Note: the PDK is modified. The flow below ran on IHP SG13G2 with a modified .lib file, in which the cells' delays, pin capacitances and power were randomly rescaled. The results are therefore not those of the original IHP SG13G2. The other PDK files (.lef, .gds, wire RC) are unchanged.

<file path="src/rtl/core_bus_buffer.sv">
// Request FIFO between the Core bus port and the system bus. It caps the number of
// reads in flight by counting completed response bursts; responses pass straight through.
module core_bus_buffer #(
  parameter int BUS_DATA_WIDTH  = 64,
  parameter int BUS_TAG_WIDTH   = 13,
  parameter int DEPTH           = 8,
  parameter int MAX_OUTSTANDING = 2,
  parameter int RESP_BEATS      = 8
) (
  input  logic                                   clk,
  input  logic                                   reset,
  input  logic                                   up_reqcyc,
  input  logic [BUS_DATA_WIDTH-1:0]              up_req,
  input  logic [BUS_TAG_WIDTH-1:0]               up_reqtag,
  output logic                                   up_reqack,
  output logic                                   dn_reqcyc,
  output logic [BUS_DATA_WIDTH-1:0]              dn_req,
  output logic [BUS_TAG_WIDTH-1:0]               dn_reqtag,
  input  logic                                   dn_reqack,
  input  logic                                   dn_respcyc,
  input  logic [BUS_DATA_WIDTH-1:0]              dn_resp,
  input  logic [BUS_TAG_WIDTH-1:0]               dn_resptag,
  output logic                                   dn_respack,
  output logic                                   up_respcyc,
  output logic [BUS_DATA_WIDTH-1:0]              up_resp,
  output logic [BUS_TAG_WIDTH-1:0]               up_resptag,
  input  logic                                   up_respack,
  output logic [$clog2(MAX_OUTSTANDING+1)-1:0]   outstanding
);

  localparam int AW = $clog2(DEPTH);
  localparam int CW = $clog2(DEPTH + 1);
  localparam int OW = $clog2(MAX_OUTSTANDING + 1);
  localparam int BW = (RESP_BEATS > 1) ? $clog2(RESP_BEATS) : 1;
  localparam int EW = BUS_TAG_WIDTH + BUS_DATA_WIDTH;

  logic [EW-1:0] mem [DEPTH];
  logic [AW-1:0] wr_ptr;
  logic [AW-1:0] rd_ptr;
  logic [CW-1:0] count;
  logic [BW-1:0] beat_cnt;
  logic [EW-1:0] head;
  logic          head_is_read;
  logic          show_head;
  logic          blocked;
  logic          push;
  logic          pop;
  logic          resp_hs;
  logic          last_beat;
  logic          inc;
  logic          dec;

  assign head         = mem[rd_ptr];
  assign head_is_read = head[EW-1];
  assign show_head    = reset && (count != '0);
  assign blocked      = head_is_read && (outstanding == OW'(MAX_OUTSTANDING));

  assign up_reqack = reset && up_reqcyc && (count != CW'(DEPTH));
  assign dn_reqcyc = show_head && !blocked;
  assign dn_req    = show_head ? head[BUS_DATA_WIDTH-1:0] : '0;
  assign dn_reqtag = show_head ? head[EW-1:BUS_DATA_WIDTH] : '0;

  assign push = up_reqack;
  assign pop  = dn_reqcyc && dn_reqack;

  assign up_respcyc = dn_respcyc;
  assign up_resp    = dn_resp;
  assign up_resptag = dn_resptag;
  assign dn_respack = up_respack;

  assign resp_hs   = dn_respcyc && up_respack;
  assign last_beat = resp_hs && (beat_cnt == BW'(RESP_BEATS - 1));
  assign inc       = pop && head_is_read;
  // A burst completing with nothing outstanding is a protocol error; drop the decrement.
  assign dec       = last_beat && (outstanding != '0);

  always_ff @(posedge clk) begin
    if (push) mem[wr_ptr] <= {up_reqtag, up_req};
  end

  always_ff @(posedge clk) begin
    if (!reset) begin
      wr_ptr      <= '0;
      rd_ptr      <= '0;
      count       <= '0;
      beat_cnt    <= '0;
      outstanding <= '0;
    end else begin
      if (push) wr_ptr <= wr_ptr + AW'(1);
      if (pop)  rd_ptr <= rd_ptr + AW'(1);
      case ({push, pop})
        2'b10:   count <= count + CW'(1);
        2'b01:   count <= count - CW'(1);
        default: count <= count;
      endcase
      if (resp_hs) beat_cnt <= last_beat ? '0 : beat_cnt + BW'(1);
      case ({inc, dec})
        2'b10:   outstanding <= outstanding + OW'(1);
        2'b01:   outstanding <= outstanding - OW'(1);
        default: outstanding <= outstanding;
      endcase
    end
  end

endmodule

</file>
<file path="config.mk">
export PLATFORM = ihp-sg13g2
export DESIGN_NAME = core_bus_buffer
export DESIGN_NICKNAME = d
export VERILOG_FILES = /design/src/rtl/core_bus_buffer.sv
export SDC_FILE = /design/constraint.sdc
export NUM_CORES = 1
export LEC_CHECK = 0
export ABC_CLOCK_PERIOD_IN_PS = 2460
export BUFFER_PORTS_ARGS = -buffer_cell sg13g2_buf_1
export CAP_MARGIN = 20
export CORE_UTILIZATION = 25
export DETAILED_ROUTE_END_ITERATION = 10
export GPL_TIMING_DRIVEN = 0
export LIB_FILES = /design/modified/sg13g2_stdcell_typ_1p20V_25C.lib
export PLACE_DENSITY_LB_ADDON = 0.3
export SKIP_LAST_GASP = 1
export SYNTH_ARGS = -nofsm -noshare
export SYNTH_HDL_FRONTEND = slang
export SYNTH_SLANG_ARGS = --single-unit
export TNS_END_PERCENT = 50
</file>
<file path="constraint.sdc">
create_clock -name clk -period 2.46 [get_ports clk]
set_input_delay 0.123 -clock clk [delete_from_list [all_inputs] [get_ports clk]]
set_output_delay 0.123 -clock clk [all_outputs]
set_load 0.01 [all_outputs]
</file>
<file path="ihp-sg13g2_excerpts/config.mk">
# Some lines of ihp-sg13g2/config.mk
# The design's config.mk overrides what is set with ?=.
export DONT_USE_CELLS += \
sg13g2_lgcp_1 \
sg13g2_sighold \
sg13g2_slgcp_1 \
sg13g2_dfrbp_2
export CORE_MARGIN ?= 17.5
export PLACE_DENSITY ?= 0.65
export MIN_ROUTING_LAYER    ?= Metal2
export MAX_ROUTING_LAYER    ?= Metal5
</file>
<file path="ihp-sg13g2_excerpts/tech.lef">
# Some lines of ihp-sg13g2/lef/sg13g2_tech.lef
LAYER Metal2
  TYPE ROUTING ;
  DIRECTION VERTICAL ;
  PITCH 0.48 ;
  WIDTH 0.20 ;
END Metal2
LAYER Metal3
  TYPE ROUTING ;
  DIRECTION HORIZONTAL ;
  PITCH 0.42 ;
  WIDTH 0.20 ;
END Metal3
LAYER Metal4
  TYPE ROUTING ;
  DIRECTION VERTICAL ;
  PITCH 0.48 ;
  WIDTH 0.20 ;
END Metal4
LAYER Metal5
  TYPE ROUTING ;
  DIRECTION HORIZONTAL ;
  PITCH 0.42 ;
  WIDTH 0.20 ;
END Metal5
# Some lines of ihp-sg13g2/lef/sg13g2_stdcell.lef
SITE CoreSite
  CLASS CORE ;
  SIZE 0.48 BY 3.78 ;
END CoreSite
</file>
<file path="ihp-sg13g2_excerpts/setRC.tcl">
# Some lines of ihp-sg13g2/setRC.tcl
# Resistance in kohm and capacitance in pF, per um of wire. Final timing uses extracted values instead.
set_layer_rc -layer Metal2 -resistance 2.53519E-03 -capacitance 1.69121E-04
set_layer_rc -layer Metal3 -resistance 1.54329E-03 -capacitance 1.82832E-04
set_layer_rc -layer Metal4 -resistance 6.31424E-04 -capacitance 1.66454E-04
set_layer_rc -layer Metal5 -resistance 6.84051E-04 -capacitance 8.57431E-05
set_wire_rc -signal -resistance 2.07259E-03 -capacitance 1.73072E-04
set_wire_rc -clock -resistance 2.48603E-03 -capacitance 1.44812E-04
</file>
<file path="ihp-sg13g2_excerpts/modified/cells.lib">
/* modified .lib: these are not the original PDK's values */
/* An excerpt, not the whole library; the values are the modified ones that the flow read. Cells:
   for some kinds of gate, the type with the most instances after synthesis (run 1). Some cells of
   the worst setup path after layout (run 1) are included. Delay tables are given for some arcs of
   that path, cut to the rows and columns near its slews and loads. Of an arc's conditions, only
   those that set its delay on the path are kept. Further tables are examples, with their first few
   index points only. Other cells, attributes and tables are omitted. */
/* /design/modified/sg13g2_stdcell_typ_1p20V_25C.lib (modified) */
library (sg13g2_stdcell_typ_1p20V_25C) {
  delay_model : table_lookup;
  capacitive_load_unit (1,pf);
  leakage_power_unit : "1pW";
  time_unit : "1ns";
  voltage_unit : "1V";
  input_threshold_pct_fall : 50;
  input_threshold_pct_rise : 50;
  nom_voltage : 1.2;
  output_threshold_pct_fall : 50;
  output_threshold_pct_rise : 50;
  slew_lower_threshold_pct_fall : 20;
  slew_lower_threshold_pct_rise : 20;
  slew_upper_threshold_pct_fall : 80;
  slew_upper_threshold_pct_rise : 80;
  power_lut_template (POWER_7x7ds1) {
    variable_1 : input_transition_time;
    variable_2 : total_output_net_capacitance;
  }
  lu_table_template (TIMING_DELAY_7x7ds1) {
    variable_1 : input_net_transition;
    variable_2 : total_output_net_capacitance;
  }
  power_lut_template (passive_POWER_7x1ds1) {
    variable_1 : input_transition_time;
  }
  cell (sg13g2_a21oi_1) {
    area : 9.072;
    cell_leakage_power : 193.466;
    pin (Y) {
      direction : "output";
      function : "!((A1*A2)+B1)";
    }
    pin (A1) {
      direction : "input";
      capacitance : 0.0029235;
    }
    pin (A2) {
      direction : "input";
      capacitance : 0.00295801;
    }
    pin (B1) {
      direction : "input";
      capacitance : 0.00279194;
    }
  }
  cell (sg13g2_a21oi_2) {
    area : 14.5152;
    pin (Y) {
      direction : "output";
      function : "!((A1*A2)+B1)";
      timing () {
        related_pin : "A2";
        timing_sense : negative_unate;
        timing_type : combinational;
        cell_rise (TIMING_DELAY_7x7ds1) {
          index_1 ("0.0186, 0.0966");
          index_2 ("0.001, 0.0468");
          values ( \
            "0.0805727, 0.293442", \
            "0.124107, 0.345792" \
          );
        }
      }
    }
    pin (A1) {
      direction : "input";
      capacitance : 0.00563865;
    }
    pin (A2) {
      direction : "input";
      capacitance : 0.00589787;
    }
    pin (B1) {
      direction : "input";
      capacitance : 0.00547091;
    }
  }
  cell (sg13g2_and2_1) {
    area : 9.072;
    cell_leakage_power : 184.397;
    pin (X) {
      direction : "output";
      function : "(A*B)";
      timing () {
        related_pin : "A";
        timing_sense : positive_unate;
        timing_type : combinational;
        cell_rise (TIMING_DELAY_7x7ds1) {
          index_1 ("0.0186, 0.0966");
          index_2 ("0.001, 0.0234");
          values ( \
            "0.123313, 0.251253", \
            "0.183186, 0.312936" \
          );
        }
      }
    }
    pin (A) {
      direction : "input";
      capacitance : 0.00259341;
    }
    pin (B) {
      direction : "input";
      capacitance : 0.00258684;
    }
  }
  cell (sg13g2_buf_1) {
    area : 7.2576;
    cell_leakage_power : 187.539;
    pin (X) {
      direction : "output";
      function : "A";
      internal_power () {
        related_pin : "A";
        rise_power (POWER_7x7ds1) {
          index_1 ("0.0186, 0.0966, 0.174");
          index_2 ("0.001, 0.0234");
          values ( \
            "0.0073716, 0.0079005", \
            "0.00702153, 0.00745505", \
            "0.00707054, 0.00738857" \
          );
        }
      }
    }
    pin (A) {
      direction : "input";
      capacitance : 0.00258026;
    }
  }
  cell (sg13g2_buf_16) {
    area : 45.36;
    pin (X) {
      direction : "output";
      function : "A";
      timing () {
        related_pin : "A";
        timing_sense : positive_unate;
        timing_type : combinational;
        cell_fall (TIMING_DELAY_7x7ds1) {
          index_1 ("0.0186, 0.0966, 0.174");
          index_2 ("0.001, 0.3744");
          values ( \
            "0.0858471, 0.176202", \
            "0.136214, 0.228328", \
            "0.169655, 0.264546" \
          );
        }
      }
    }
    pin (A) {
      direction : "input";
      capacitance : 0.0194369;
    }
  }
  cell (sg13g2_dfrbpq_1) {
    area : 48.9888;
    cell_leakage_power : 944.455;
    pin (Q) {
      direction : "output";
      function : "IQ";
      timing () {
        related_pin : "CLK";
        timing_sense : non_unate;
        timing_type : rising_edge;
        cell_rise (TIMING_DELAY_7x7ds1) {
          index_1 ("0.0186, 0.0966");
          index_2 ("0.001, 0.0234, 0.039");
          values ( \
            "0.234468, 0.332334, 0.397308", \
            "0.290824, 0.389553, 0.454701" \
          );
        }
      }
    }
    pin (CLK) {
      direction : "input";
      capacitance : 0.00351749;
      internal_power () {
        rise_power (passive_POWER_7x1ds1) {
          index_1 ("0.0186, 0.0966, 0.174");
          values ( \
            "0.0117096, 0.0113001, 0.0113281" \
          );
        }
      }
    }
    pin (D) {
      direction : "input";
      capacitance : 0.00180292;
    }
    pin (RESET_B) {
      direction : "input";
      capacitance : 0.00646006;
    }
    ff (IQ,IQN) {
      clear : "RESET_B'";
      clocked_on : "CLK";
      next_state : "D";
    }
  }
  cell (sg13g2_inv_1) {
    area : 5.4432;
    cell_leakage_power : 80.6441;
    pin (Y) {
      direction : "output";
      function : "!(A)";
      timing () {
        related_pin : "A";
        timing_sense : negative_unate;
        timing_type : combinational;
        cell_rise (TIMING_DELAY_7x7ds1) {
          index_1 ("0.0186, 0.0966");
          index_2 ("0.001, 0.0234");
          values ( \
            "0.0353713, 0.146023", \
            "0.0685134, 0.219092" \
          );
        }
      }
    }
    pin (A) {
      direction : "input";
      capacitance : 0.00369901;
    }
  }
  cell (sg13g2_mux2_1) {
    area : 18.144;
    cell_leakage_power : 379.362;
    pin (X) {
      direction : "output";
      function : "(!S*A0)+(S*A1)";
      timing () {
        related_pin : "S";
        timing_sense : negative_unate;
        timing_type : combinational;
        when : "(A0 * !A1)";
        cell_rise (TIMING_DELAY_7x7ds1) {
          index_1 ("0.0186, 0.0966, 0.174, 0.3294");
          index_2 ("0.001, 0.0234");
          values ( \
            "0.162942, 0.260574", \
            "0.209897, 0.307675", \
            "0.239098, 0.336839", \
            "0.280545, 0.378376" \
          );
        }
      }
      internal_power () {
        related_pin : "S";
        rise_power (POWER_7x7ds1) {
          index_1 ("0.0186, 0.0966, 0.174");
          index_2 ("0.001, 0.0234");
          values ( \
            "0.00989368, 0.0103085", \
            "0.00979412, 0.0101879", \
            "0.00976011, 0.0100768" \
          );
        }
      }
    }
    pin (A0) {
      direction : "input";
      capacitance : 0.00289177;
    }
    pin (A1) {
      direction : "input";
      capacitance : 0.00299999;
    }
    pin (S) {
      direction : "input";
      capacitance : 0.00525232;
    }
  }
  cell (sg13g2_nand2_1) {
    area : 7.2576;
    cell_leakage_power : 178.74;
    pin (Y) {
      direction : "output";
      function : "!(A*B)";
    }
    pin (A) {
      direction : "input";
      capacitance : 0.00375171;
    }
    pin (B) {
      direction : "input";
      capacitance : 0.00387156;
    }
  }
  cell (sg13g2_nand3_1) {
    area : 9.072;
    pin (Y) {
      direction : "output";
      function : "!(A*B*C)";
      timing () {
        related_pin : "C";
        timing_sense : negative_unate;
        timing_type : combinational;
        cell_fall (TIMING_DELAY_7x7ds1) {
          index_1 ("0.0186, 0.0966, 0.174");
          index_2 ("0.001, 0.0234");
          values ( \
            "0.0691528, 0.232941", \
            "0.1003, 0.270753", \
            "0.120866, 0.302721" \
          );
        }
      }
    }
    pin (A) {
      direction : "input";
      capacitance : 0.0037437;
    }
    pin (B) {
      direction : "input";
      capacitance : 0.00391234;
    }
    pin (C) {
      direction : "input";
      capacitance : 0.00387292;
    }
  }
  cell (sg13g2_nor2_1) {
    area : 7.2576;
    cell_leakage_power : 177.456;
    pin (Y) {
      direction : "output";
      function : "!(A+B)";
    }
    pin (A) {
      direction : "input";
      capacitance : 0.00282783;
    }
    pin (B) {
      direction : "input";
      capacitance : 0.00271473;
    }
  }
  cell (sg13g2_nor3_2) {
    area : 16.3296;
    pin (Y) {
      direction : "output";
      function : "!(A+B+C)";
      timing () {
        related_pin : "A";
        timing_sense : negative_unate;
        timing_type : combinational;
        cell_fall (TIMING_DELAY_7x7ds1) {
          index_1 ("0.0186, 0.0966, 0.174");
          index_2 ("0.001, 0.0468, 0.078");
          values ( \
            "0.0296879, 0.0916145, 0.131234", \
            "0.0639733, 0.144947, 0.186994", \
            "0.0840217, 0.186358, 0.234876" \
          );
        }
      }
    }
    pin (A) {
      direction : "input";
      capacitance : 0.00535651;
    }
    pin (B) {
      direction : "input";
      capacitance : 0.00534917;
    }
    pin (C) {
      direction : "input";
      capacitance : 0.00518182;
    }
  }
  cell (sg13g2_o21ai_1) {
    area : 9.072;
    cell_leakage_power : 258.346;
    pin (Y) {
      direction : "output";
      function : "!((A1+A2)*B1)";
      timing () {
        related_pin : "A1";
        timing_sense : negative_unate;
        timing_type : combinational;
        cell_rise (TIMING_DELAY_7x7ds1) {
          index_1 ("0.0186, 0.0966, 0.174");
          index_2 ("0.001, 0.0234");
          values ( \
            "0.0868939, 0.290715", \
            "0.123953, 0.332842", \
            "0.148049, 0.368895" \
          );
        }
      }
    }
    pin (A1) {
      direction : "input";
      capacitance : 0.00360756;
    }
    pin (A2) {
      direction : "input";
      capacitance : 0.00357444;
    }
    pin (B1) {
      direction : "input";
      capacitance : 0.0034343;
    }
  }
  cell (sg13g2_or2_1) {
    area : 9.072;
    pin (X) {
      direction : "output";
      function : "(A+B)";
      timing () {
        related_pin : "A";
        timing_sense : positive_unate;
        timing_type : combinational;
        cell_fall (TIMING_DELAY_7x7ds1) {
          index_1 ("0.174, 0.3294");
          index_2 ("0.001, 0.0234");
          values ( \
            "0.208189, 0.306232", \
            "0.251609, 0.354641" \
          );
        }
      }
    }
    pin (A) {
      direction : "input";
      capacitance : 0.00271563;
    }
    pin (B) {
      direction : "input";
      capacitance : 0.00252683;
    }
  }
  cell (sg13g2_or3_1) {
    area : 12.7008;
    cell_leakage_power : 251.161;
    pin (X) {
      direction : "output";
      function : "(A+B+C)";
    }
    pin (A) {
      direction : "input";
      capacitance : 0.00285365;
    }
    pin (B) {
      direction : "input";
      capacitance : 0.00278039;
    }
    pin (C) {
      direction : "input";
      capacitance : 0.00264339;
    }
  }
  cell (sg13g2_tiehi) {
    area : 7.2576;
    cell_leakage_power : 138.197;
    pin (L_HI) {
      direction : "output";
      function : "1";
    }
  }
  cell (sg13g2_xnor2_1) {
    area : 14.5152;
    cell_leakage_power : 249.302;
    pin (Y) {
      direction : "output";
      function : "!(A^B)";
      timing () {
        related_pin : "A";
        timing_sense : non_unate;
        timing_type : combinational;
        cell_rise (TIMING_DELAY_7x7ds1) {
          index_1 ("0.0186, 0.0966");
          index_2 ("0.001, 0.0234");
          values ( \
            "0.0756106, 0.259117", \
            "0.113894, 0.30383" \
          );
        }
      }
    }
    pin (A) {
      direction : "input";
      capacitance : 0.00556557;
    }
    pin (B) {
      direction : "input";
      capacitance : 0.00503743;
    }
  }
}
</file>
The following results are with the modified .lib, not the original.
* After elaboration in Yosys (flattened, before gate mapping)
Memories as Yosys holds them, arrays and structs flattened. A register that Yosys moved wholly into a read port is not among the register bits.
Index checks and enable logic that the tools add are counted.
** Storage, ports and cells
- Memories kept :: 1
- Bits of input ports :: 160
- Logic and storage cells :: 44
- RAM bits :: 616
- Flip-flop bits (word level) :: 15
** Cells by class
- $add $sub $neg :: 7
- Multiplexer cells :: 9
- Reduce and logical (&&, ||, !) cells :: 15
- Eq/ne operators :: 7
** Memory list
- mem :: words 8, width 77, read ports 1, clocked after Yosys merged registers in 1, write ports 1, line 37 : logic [EW-1:0] mem [DEPTH];
** Operators by type and width (count)
- $mux W64 :: 1
- $mux W13 :: 1
- $logic_and A1 B1 Y1 :: 10
- $add A3 B1 Y3 const B :: 3
- $mux W3 :: 3
- $pmux W4 S2 :: 1
- $eq A2 B2 Y1 const B :: 3
- $reduce_bool A2 Y1 :: 3
- $add A4 B1 Y4 const B :: 1
- $eq A2 B1 Y1 const B :: 2
- $ne A4 B4 Y1 const B :: 1
- $pmux W2 S2 :: 1
- $reduce_bool A4 Y1 :: 1
- $sub A4 B1 Y4 const B :: 1
- $eq A3 B3 Y1 const B :: 1
- $add A2 B1 Y2 const B :: 1
- $mux W1 :: 2
- $sub A2 B1 Y2 const B :: 1
- $logic_not A1 Y1 :: 1

* Depth between registers and ports, before layout
Gate-level depths: netlist (run 1).
- Word-level depth :: 8
- Gate-level depth with buffers :: 10

* Worst setup path after synthesis (run 1)
Ideal clock, no wire load.
- Path kind :: register -> register
- From :: register (tool-made name)
- To :: register (tool-made name)
- Period minus slack after synthesis :: 1979 ps
- Stages on the path, launching flop included :: 9
- Arrival :: 1785 ps
- Setup slack :: 481 ps
- Buffers on the path :: 3
- Cell sequence :: dfrbpq_1 -> buf_8 -> mux2_1 -> mux4_1 -> buf_4 -> a21oi_2 -> buf_8 -> and3_1 -> mux2_1

* Worst setup path after layout (run 1)
- From :: register count[0]
- To :: memory mem[7][64] (netlist bit)
** On the way
- Cells in the longest elaborated chain, start to end :: 4
** Ends and longest elaborated chain
- from (decl) :: line 40 : logic [CW-1:0] count;
- from (signal assigned) :: line 92 : 2'b10: count <= count + CW'(1);
- from (signal assigned) :: line 93 : 2'b01: count <= count - CW'(1);
- from (signal assigned) :: line 94 : default: count <= count;
- $ne A4 B4 Y1 :: line 58 : assign up_reqack = reset && up_reqcyc && (count != CW'(DEPTH));
- $logic_and A1 B1 Y1 :: line 58
- $mux W1 :: line 78 : if (push) mem[wr_ptr] <= {up_reqtag, up_req};
- $mux W1 (implied by the code) :: line 78
- to (decl) :: line 37
Every way passes these cells.

* Cells and area after synthesis (run 1), for the excerpt's cell types
** Instances and area
- dfrbpq_1 :: count 634, total area 31058.9 sq um
- mux2_1 :: count 626, total area 11358.1 sq um
- buf_1 :: count 199, total area 1444.3 sq um
- nand2_1 :: count 86, total area 624.2 sq um
- a21oi_1 :: count 81, total area 734.8 sq um
- nor2_1 :: count 13, total area 94.3 sq um
- inv_1 :: count 8, total area 43.5 sq um
- buf_16 :: count 5, total area 226.8 sq um
- nor3_2 :: count 4, total area 65.3 sq um
- xnor2_1 :: count 4, total area 58.1 sq um
- and2_1 :: count 4, total area 36.3 sq um
- nand3_1 :: count 3, total area 27.2 sq um
- o21ai_1 :: count 3, total area 27.2 sq um
- a21oi_2 :: count 2, total area 29.0 sq um
- or3_1 :: count 2, total area 25.4 sq um
- or2_1 :: count 2, total area 18.1 sq um
- tiehi :: count 1, total area 7.3 sq um
- other types (17) :: count 355, total area 8317.2 sq um
- all cells :: count 2032, total area 54196.1 sq um

* Slew, load and delay along the final worst setup path (run 1)
With extracted wires. A load is pins plus wire; the timer also models wire resistance, so a delay can differ from the table's value at that load.
** Start of the path
- Path kind :: register -> register
- Clock arrival at the launching flip-flop :: 0.5246 ns
** Arcs
- dfrbpq_1 :: timing arc CLK -> Q, transitions rise -> rise, input wire delay 0.0000 ns, input slew 0.0361 ns, fanout 1, output load 0.0102 pF, cell delay 0.2873 ns
- buf_8 :: timing arc A -> X, transitions rise -> rise, input wire delay 0.0000 ns, input slew 0.0761 ns, fanout 7, output load 0.0393 pF, cell delay 0.1344 ns
- nor3_2 :: timing arc A -> Y, transitions rise -> fall, input wire delay 0.0002 ns, input slew 0.0464 ns, fanout 2, output load 0.0108 pF, cell delay 0.0566 ns
- a21oi_2 :: timing arc A2 -> Y, transitions fall -> rise, input wire delay 0.0000 ns, input slew 0.0411 ns, fanout 1, output load 0.0140 pF, cell delay 0.1540 ns
- buf_8 :: timing arc A -> X, transitions rise -> rise, input wire delay 0.0002 ns, input slew 0.1431 ns, fanout 5, output load 0.0330 pF, cell delay 0.1650 ns
- nand3_1 :: timing arc C -> Y, transitions rise -> fall, input wire delay 0.0004 ns, input slew 0.0469 ns, fanout 3, output load 0.0150 pF, cell delay 0.1843 ns
- or2_1 :: timing arc A -> X, transitions fall -> fall, input wire delay 0.0001 ns, input slew 0.2003 ns, fanout 1, output load 0.0108 pF, cell delay 0.2589 ns
- buf_8 :: timing arc A -> X, transitions fall -> fall, input wire delay 0.0001 ns, input slew 0.0763 ns, fanout 5, output load 0.0828 pF, cell delay 0.1622 ns
- buf_16 :: timing arc A -> X, transitions fall -> fall, input wire delay 0.0008 ns, input slew 0.0633 ns, fanout 3, output load 0.0428 pF, cell delay 0.1246 ns
- buf_8 :: timing arc A -> X, transitions fall -> fall, input wire delay 0.0008 ns, input slew 0.0341 ns, fanout 8, output load 0.1454 pF, cell delay 0.1620 ns
- buf_16 :: timing arc A -> X, transitions fall -> fall, input wire delay 0.0042 ns, input slew 0.0970 ns, fanout 3, output load 0.0293 pF, cell delay 0.1433 ns
- buf_4 :: timing arc A -> X, transitions fall -> fall, input wire delay 0.0003 ns, input slew 0.0326 ns, fanout 8, output load 0.0786 pF, cell delay 0.1664 ns
- mux2_1 :: timing arc S -> X, transitions fall -> rise, input wire delay 0.0016 ns, input slew 0.1013 ns, fanout 1, output load 0.0030 pF, cell delay 0.2202 ns
** End of the path
- Arrival :: 2.7526 ns
- Data required time :: 2.8048 ns
- Setup slack :: 0.0521 ns

The following results are with the modified .lib, not the original.
==> results_dict.tcl, run 1 <==
set metrics [dict create \
    synth-compound-area-share_pct 1.50 \
    slew_headroom_pct 80.9 \
    seq_power_share_pct 52.1 \
    cts_buffers 97 \
    grt_pass1_wl_mm 170 \
    crit_path_end_kind "flop" \
    portBuffers 164 \
    finalCritPeriodShare_pct 97.9 \
    rsz0062_at_grt "yes" \
    grt.total_usage_pct 6.14 \
    clkPwrFrac_pct 34.6 \
    coreArea_um2 214000 \
    remaining_drc_errors 0 \
    switching_share_pct 18.0 \
    path_clk_slew_ns 0.04 \
    grt.overflow.total 0 \
    wl_metal2_mm 61.9 \
    layout.nets 3322 \
    wl_metal4_um 828 \
    globalplace.congestion 0.476 \
    instances_no_fill 3161 \
    intPower_w 0.0263 \
    setup_viol 0 \
    die_h_um 501 \
    hold_class "in -> reg" \
    antenna_cells 0 \
    synth_comb_area_leader "multiplexers" \
    p_comb_share_pct 13.3 \
    min_period_ns 2.41 \
    worstPathArrival_ns 2.75 \
    grt_pass1_vias 19725 \
    place_inst 2952 \
    leakage_nw 22100 \
    synth_xor_area_share_pct 0.187 \
    hold_path_depth 4 \
    finalHoldViolCount 0 \
    synth_mux_area_share_pct 31.7 \
    num_vias 17554 \
    slew_viol_final 0 \
    worstSetupPathType "reg -> reg" \
    rows 122 \
    r2r-end "mem[7][64]" \
    num-fill-cells 13294 \
    critPathMaxStageDelay_ns 0.29 \
    violations "max-fanout violations" \
    synth_cell_types 34 \
    cts_buffer_depth 3 \
    cts_tree "done" \
    holdPathEnd "count[3]" \
    r2r_slack_ns 0.05 \
    skew_ns 0.0168 \
    ant_nets 0 \
    p_sw_w 0.00578 \
    wl_per_cell_um 37.9 \
    outcome "complete, but fails checks" \
    power.total_w 0.0321 \
    cts_max_level 4 \
    ios 320 \
    ir_worst_vdd_v 0.00909 \
    seqCellArea_um2 31100 \
    yosys_register_bits 634 \
    cellPowerDensity_nw_per_um2 454 \
    syn-instance-count 2032 \
    drtIter0Drc 670 \
    hp-start "dn_reqack" \
    cp_max_fo 8 \
    multi_input_area_um2 20500 \
    clock-sinks 634 \
    cp-start-kind "flop" \
    via_per_inst 5.55 \
    ys_warn_count 1 \
    max_freq_mhz 415 \
    ys_seq_area_share_pct 57.3 \
    ys.flop_type "dfrbpq_1" \
    cp_cell_sequence "buf_8 > nor3_2 > a21oi_2 > buf_8 > nand3_1 > or2_1 > buf_8 > buf_16 > buf_8 > buf_16 > buf_4 > mux2_1" \
    path_delay_family "buffers and inverters" \
    grt_start_max_net_pins 17 \
    synthSimpleGateAreaFrac_pct 3.32 \
    syn-cell-area_um2 54200 \
    syn_avg_cell_area_um2 26.7 \
    fanout_violations 1 \
    root_buffer "buf_16" \
    rr_worst_depth 12 \
    wl_metal3_mm 57.2 \
    drive_gt1_share_pct 17.5 \
    fin_util_pct 33.0 \
    nWellTaps 0 \
    cp_data_required_time_ns 2.80 \
    initial_utilization_pct 25.3 \
    die_area_um2 251000 \
    wl_mm 120 \
    die_w_um 501 \
    clock_latency_ns 0.53 \
    dr.pass1.iters 4 \
    antenna_found_initial 1 \
    critPathSlowestCell "dfrbpq_1" \
    worstReg2RegStart "count[0]" \
    tightest_slew_ns 0.479 \
    path_buf_inv 7 \
    drv_cap 0 \
    dpl.hpwl_mm 88.5 \
    area_delta_synth_final_pct 30.4 \
    cp_common_cell "buf_8" \
]
==> final cells by class <==
cell class | instances | area share [%]
Tie cell | 634 | 6.51
Buffer | 301 | 6.16
Timing Repair Buffer | 402 | 8.06
Multi-Input combinational cell | 1084 | 29.0
Inverter | 8 | 0.0616
Sequential cell | 634 | 43.9
Clock buffer | 98 | 6.29
==> routing by layer <==
layer	vias to the layer above	share of wire, %	global-route usage (%)
Metal4	2	0.69	0
Metal2	7972	52	14.0
Metal3	73	48	10.8
Metal1	9507	-	-
Metal5	-	0.012	0
==> how the worst max path moves through the flow <==
stage / from / endpoint / slack (ns) / depth (start not counted)
after floorplan: flop / flop / 0.48 / 8
after global placement: flop / dn_req[5] / -0.51 / 6
after detailed placement: flop / dn_req[49] / -1.54 / 9
after CTS: flop / dn_reqcyc / -0.11 / 7
after global routing: flop / dn_req[47] / -0.25 / 10
final: count[0] / mem[7][64] / 0.05 / 12
==> power groups by stage <==
stage / clock [W] / combinational (W) / sequential (W)
6_report: 0.0111 / 0.00426 / 0.0167
5_1_grt: 0.0116 / 0.00462 / 0.0168
4_1_cts: 0.0112 / 0.00419 / 0.0167
3_5_place_dp: 0 / 0.00344 / 0.0169
3_3_place_gp: 0 / 0.00334 / 0.0169
2_1_floorplan: 0 / 0.00243 / 0.0168
==> worst register-to-register path: cells and delay by family (launching register included) <==
kind / cells / stage delay [ns]
AO/OA/AOI/OAI: 1 / 0.15
buffers and inverters: 7 / 1.07
flip-flops: 1 / 0.29
multiplexers: 1 / 0.22
AND/OR/NAND/NOR: 3 / 0.50
==> layout by cell type (no fill, tap or decap), types with 2 or more instances in the layout <==
| cell type | instances |
|---|---|
| dfrbpq_1 | 634 |
| tiehi | 634 |
| mux2_1 | 626 |
| buf_1 | 298 |
| mux4_1 | 153 |
| buf_16 | 151 |
| buf_2 | 119 |
| buf_8 | 96 |
| dlygate4sd3_1 | 81 |
| nand2b_1 | 76 |
| a21oi_2 | 71 |
| buf_4 | 56 |
| nand2_2 | 49 |
| nand2_1 | 38 |
| a21oi_1 | 12 |
| nor2_1 | 12 |
| inv_1 | 8 |
| nand4_1 | 6 |
| nor3_2 | 4 |
| nand2b_2 | 4 |
| and2_1 | 4 |
| xnor2_1 | 4 |
| nand3_1 | 3 |
| o21ai_1 | 3 |
| xor2_1 | 3 |
| nor2b_1 | 2 |
| or3_1 | 2 |
| or2_1 | 2 |
| and3_1 | 2 |
==> cells in the mapped netlist, types with 2 or more instances <==
cell      number  area, µm²
buf_1        199       1440
mux4_1       153       5830
mux2_1       626      11400
inv_1          8       43.5
a21oi_2        2       29.0
xor2_1         3       43.5
and3_1         3       38.1
xnor2_1        4       58.1
buf_4         29        421
o21ai_1        3       27.2
nand3_1        3       27.2
or3_1          2       25.4
or2_1          2       18.1
nor2_1        13       94.3
and2_1         4       36.3
nand2_1       86        624
nor2b_1        2       18.1
buf_8         30        708
a21oi_1       81        735
nor3_2         4       65.3
buf_2         42        381
dfrbpq_1     634      31100
nand2b_1      79        717
buf_16         5        227
nand4_1        6       65.3
==> timing repair <==
action                                 4_1_cts  5_1_grt
hold buffers                                79        3
setup buffers                               19       15
endpoints found under the hold margin      567       23
pin swaps                                   32       79
resized for setup                          452      158
setup endpoints to repair                  452      486
==> flip-flops by register name (all words and copies together) (netlist names), named ones only <==
name / cells
wr_ptr: 3
count: 4
outstanding: 2
rd_ptr: 3
beat_cnt: 3
mem: 616
==> cell families after synthesis <==
group,Yosys count
xor gates and xnor gates,7
buffers and inverters,313
muxes,779
and+or+nand+nor,210
other,1
AOI/OAI and AO/OA,88
DFF,634
==> per-stage QoR <==
step	instance area (µm²)	worst slack [ns]	setup TNS [ns]	hold slack, ns
finish	70700	0.0521	0	0.112
global route	70700	-0.251	-15.09	0.00426
CTS	69700	-0.108	-1.07	0.00202
detailed placement	60900	-1.54	-239.60	0.414
global placement	60000	-0.508	-22.23	0.414
floorplan	58800	0.481	0	0.337
No activity file was read; power rests on OpenSTA's default activity.
==> run 2: changes to the inputs <==
--- a/config.mk
+++ b/config.mk
@@ -13,6 +13,7 @@
 export GPL_TIMING_DRIVEN = 0
 export LIB_FILES = /design/modified/sg13g2_stdcell_typ_1p20V_25C.lib
 export PLACE_DENSITY_LB_ADDON = 0.3
+export REMOVE_ABC_BUFFERS = 1
 export SKIP_LAST_GASP = 1
 export SYNTH_ARGS = -nofsm -noshare
 export SYNTH_HDL_FRONTEND = slang
The following results are with the modified .lib, not the original.
==> results_dict.tcl, run 2 (synthesis results as in run 1) <==
set metrics [dict create \
    max_freq_mhz 399 \
    antenna_cells 0 \
    layout.nets 3137 \
    ios 320 \
    via_per_inst 5.74 \
    largest_register_ffs 616 \
    remaining_drc_errors 0 \
    die_area_um2 251000 \
    area_delta_synth_final_pct 26.1 \
    num-fill-cells 13359 \
    reg_top3 "mem (616), count (4)" \
    largest_register "mem" \
    place_area_um2 58300 \
    endpoint "count[2]" \
    multi_input_area_um2 20300 \
    die_w_um 501 \
    instances_no_fill 2976 \
    initial_utilization_pct 25.3 \
    r2r_slack_ns -0.05 \
    finalCritPeriodShare_pct 102 \
    violations "max-fanout violations, negative setup slack" \
    tightest_slew_ns 0.411 \
    dpl.hpwl_mm 88.0 \
    wl_mm 124 \
    postLayoutCellArea_um2 68400 \
    wl_per_cell_um 41.6 \
    ir_worst_vdd_v 0.00947 \
    slew_viol_final 0 \
    fanout_violations 1 \
    hold_slack_ns 0.219 \
    cts_buffers 97 \
    drive_gt1_share_pct 15.7 \
    min_period_ns 2.51 \
    leakage_nw 22400 \
    clock_latency_ns 0.53 \
    setup_tns_ns -0.115 \
    grt.total_usage_pct 6.33 \
    cts_max_level 4 \
    cp-start-kind "flop" \
    grt_pass1_wl_mm 172 \
    grt_pass1_vias 19196 \
    num_vias 17081 \
    layout_commonest_cell "tiehi" \
    dr.pass1.iters 4 \
    wl_metal4_um 999 \
    worstPathArrival_ns 2.86 \
    root_buffer "buf_16" \
    setup_viol 3 \
    slew_headroom_pct 83.6 \
    worstSetupPathType "reg -> reg" \
    drv_cap 0 \
    outcome "complete, but fails checks" \
    nWellTaps 0 \
    ant_nets 0 \
    r2r-end "count[2]" \
    rows 122 \
    coreArea_um2 214000 \
    rsz0062_at_grt "yes" \
    hold_class "in -> reg" \
    crit_path_end_kind "flop" \
    finalHoldViolCount 0 \
    cts_tree "done" \
    seqCellArea_um2 31100 \
    skew_ns 0.0120 \
    layout_setup_ws_ns -0.0492 \
    place_inst 2724 \
    layout_common_cells "tiehi, dfrbpq_1, mux2_1, mux4_1, buf_1" \
    drtIter0Drc 607 \
    grt_start_max_net_pins 17 \
    cp_data_required_time_ns 2.81 \
    wl_metal2_mm 59.4 \
    rr_worst_depth 10 \
    die_h_um 501 \
    cellPowerDensity_nw_per_um2 463 \
    path_clk_slew_ns 0.04 \
    cts_buffer_depth 3 \
    wl_metal3_mm 60.8 \
    clock-sinks 634 \
    cp_max_fo 4 \
    grt.overflow.total 0 \
    globalplace.congestion 0.463 \
    antenna_found_initial 0 \
    portBuffers 165 \
]
## run 2: cell count changes in the layout (fill, tap and decap cells not counted), moves of 7 or more
cell | before | now
buf_8 | 96 | 89
nand2_2 | 49 | 10
buf_1 | 298 | 151
a21oi_1 | 12 | 26
a21oi_2 | 71 | 57
buf_16 | 151 | 134
nand2_1 | 38 | 77
dfrbpq_2 | 0 | 7
buf_2 | 119 | 102
dfrbpq_1 | 634 | 627
## run 2: cell type report
class,count,area share (%)
inverters,8,0.0637
tie cells,634,6.73
repair buffers,518,11.6
multi-input cells,1084,29.6
clock buffers,98,6.50
flip-flops and latches,634,45.5
## run 2: repair_timing
| action | CTS | global route |
|---|---|---|
| pin swaps | 29 | 38 |
| resized for setup | 500 | 147 |
| endpoints found under the setup margin | 702 | 468 |
| hold buffers | 84 | 0 |
| setup buffers | 60 | 26 |
| endpoints found under the hold margin | 621 | 0 |
## run 2: layer usage
layer,share of wire (%),vias up,global-route usage (%)
Metal1,-,9138,-
Metal2,48,7714,13.3
Metal3,49,139,11.5
Metal4,0.81,90,0.105
Metal5,2.1,-,0.492
## run 2: worst max-delay path, cell delays in order (launching register included)
cell	delay (ns)
dfrbpq_2	0.38
buf_16	0.19
buf_16	0.11
buf_16	0.09
mux2_1	0.22
mux4_1	0.38
buf_1	0.16
a21oi_2	0.14
buf_2	0.20
mux2_1	0.25
mux2_1	0.20
## run 2: how the worst min path moves through the flow
stage	start	to	slack [ns]	depth (start not counted)
5_1_grt	reset	wr_ptr[0]	0.16	5
3_3_place_gp	dn_resp[0]	up_resp[0]	0.25	0
2_1_floorplan	up_respack	dn_respack	0.25	0
6_report	reset	wr_ptr[0]	0.22	5
3_5_place_dp	dn_resp[0]	up_resp[0]	0.25	0
4_1_cts	reset	wr_ptr[0]	0.05	5
## run 2: report_power, final
part | internal (W) | total, W | switching (W)
sequential | 0.0163 | 0.0167 | 0.000394
clock | 0.00746 | 0.0111 | 0.00366
combinational | 0.00223 | 0.00381 | 0.00158
## run 2: metrics by stage
| stage | setup WS (ns) | power (W) | util, % |
|---|---|---|---|
| after CTS | -0.272 | 0.0318 | 31.4 |
| final | -0.0492 | 0.0317 | 31.9 |
| after floorplan | -7.15 | 0.0200 | - |
| after global placement | -11.79 | 0.0215 | 26.5 |
| after detailed placement | -1.76 | 0.0201 | 27.2 |
| after global routing | -0.258 | 0.0326 | 31.9 |
==> run 3: changes to the inputs <==
--- a/config.mk
+++ b/config.mk
@@ -8,7 +8,7 @@
 export ABC_CLOCK_PERIOD_IN_PS = 2460
 export BUFFER_PORTS_ARGS = -buffer_cell sg13g2_buf_1
 export CAP_MARGIN = 20
-export CORE_UTILIZATION = 25
+export CORE_UTILIZATION = 52
 export DETAILED_ROUTE_END_ITERATION = 10
 export GPL_TIMING_DRIVEN = 0
 export LIB_FILES = /design/modified/sg13g2_stdcell_typ_1p20V_25C.lib
The following results are with the modified .lib, not the original.
==> results_dict.tcl, run 3 (synthesis results as in run 1) <==
set metrics [dict create \
    outcome "complete, but fails checks" \
    violations "max-fanout violations, negative setup slack" \
    crit_path_end_kind "flop" \
    via_per_inst 6.10 \
    hold_class "in -> reg" \
    antenna_found_initial 0 \
    min_period_ns 2.55 \
    ios 320 \
    clock_latency_ns 0.52 \
    grt_pass1_wl_mm 162 \
    area_delta_synth_final_pct 21.9 \
    die_area_um2 128000 \
    reg_top3 "mem (616), count (4)" \
    cp_data_required_time_ns 2.78 \
    die_h_um 358 \
    cts_tree "done" \
    path_clk_slew_ns 0.04 \
    grt.overflow.total 0 \
    cts_buffer_depth 3 \
    antenna_cells 0 \
    worstSetupPathType "reg -> reg" \
    slew_headroom_pct 79.8 \
    largest_register_ffs 616 \
    wl_per_cell_um 38.3 \
    power.total_w 0.0312 \
    layout_common_cells "tiehi, dfrbpq_1, mux2_1, buf_1, mux4_1" \
    largest_register "mem" \
    initial_utilization_pct 52.3 \
    ir_worst_vdd_v 0.0105 \
    root_buffer "buf_16" \
    nWellTaps 0 \
    rsz0062_at_grt "yes" \
    leakage_nw 6350 \
    tightest_slew_ns 0.507 \
    grt_start_max_net_pins 17 \
    globalplace.congestion 0.493 \
    portBuffers 165 \
    cp_common_cell "mux2_1" \
    hold_slack_ns 0.0516 \
    place_area_um2 58300 \
    critPathMaxStageDelay_ns 0.40 \
    dpl.hpwl_mm 81.0 \
    drtIter0Drc 803 \
    coreArea_um2 104000 \
    num_vias 17792 \
    cp_max_fo 5 \
    finalHoldViolCount 0 \
    rows 85 \
    critPathSlowestCell "mux4_1" \
    setup_viol 7 \
    grt_pass1_vias 19618 \
    path_buf_inv 5 \
    cts_max_level 4 \
    drive_gt1_share_pct 11.7 \
    slew_viol_final 0 \
    drv_cap 0 \
    max_freq_mhz 392 \
    fanout_violations 1 \
    cts_buffers 97 \
    grt.total_usage_pct 11.2 \
    ant_nets 0 \
    remaining_drc_errors 0 \
    instances_no_fill 2917 \
    dr.pass1.iters 5 \
    skew_ns 0.0129 \
    fin_util_pct 63.8 \
    cp-start-kind "flop" \
    postLayoutCellArea_um2 66100 \
    place_inst 2733 \
    layout_commonest_cell "tiehi" \
    cp_cell_sequence "buf_8 > buf_16 > buf_16 > mux2_1 > mux4_1 > buf_2 > a21oi_2 > buf_2 > mux2_1 > mux2_1" \
    wl_mm 112 \
    layout.nets 3078 \
    path_delay_family "multiplexers" \
    finalCritPeriodShare_pct 104 \
    layout_setup_ws_ns -0.0900 \
    clock-sinks 634 \
    die_w_um 358 \
    cellPowerDensity_nw_per_um2 472 \
    worstPathArrival_ns 2.87 \
]
[run 3: cell types whose count changed in the layout (fill, tap and decap cells not counted), sizes merged]
cell | previous run | this run
buf | 532 | 503
dlygate4sd3 | 84 | 54
[run 3: path summary, 6_finish.rpt]
| path | startpoint | end | slack, ns | depth (start not counted) |
|---|---|---|---|---|
| setup / recovery | flop | count[2] | -0.09 | 10 |
| hold / removal | up_req[30] | mem[3][30] | 0.05 | 2 |
| setup reg to reg | flop | count[2] | -0.09 | 10 |
| hold reg to reg | mem[3][40] | mem[3][40] | 0.48 | 1 |
[run 3: layout make-up]
type / count / area, µm²
Clock buffer: 98 / 4450
Multi-Input combinational cell: 1084 / 20000
Timing Repair Buffer: 459 / 5910
Inverter: 8 / 43.5
Sequential cell: 634 / 31100
Fill cell: 4518 / 37600
Tie cell: 634 / 4600
[run 3: routing by layer]
metal | global-route usage, % | up-vias | wire [µm]
Metal5 | 0.884 | - | 2360
Metal4 | 0.353 | 72 | 2410
Metal3 | 18.0 | 352 | 49000
Metal2 | 26.4 | 8342 | 57800
Metal1 | - | 9026 | -
[run 3: power by group]
part / total, W / internal (W) / switching (W)
logic: 0.00354 / 0.00203 / 0.00151
registers: 0.0168 / 0.0163 / 0.000417
clock network: 0.0109 / 0.00745 / 0.00347
total: 0.0312 / 0.0258 / 0.00539
[run 3: per-stage QoR]
step,setup WS [ns],setup TNS [ns]
floorplan,-7.15,-1775.35
CTS,-0.119,-5.78
finish,-0.0900,-0.342
global placement,-10.57,-3913.10
detailed placement,-1.30,-471.00
global route,-0.158,-3.03
[run 3: timing repair]
item | in CTS | in global routing
cloned | 0 | 0
resized for setup | 357 | 86
setup buffers | 20 | 17
setup endpoints to repair | 701 | 485
hold buffers | 51 | 3
pin swaps | 8 | 7
endpoints found under the hold margin | 210 | 17
[run 3: worst reg2reg max path, stage by stage, from the launching register on]
cell and delay, ns:
dfrbpq_2 0.33, buf_8 0.16, buf_16 0.11, buf_16 0.10
mux2_1 0.22, mux4_1 0.40, buf_2 0.19, a21oi_2 0.17
buf_2 0.19, mux2_1 0.26, mux2_1 0.24
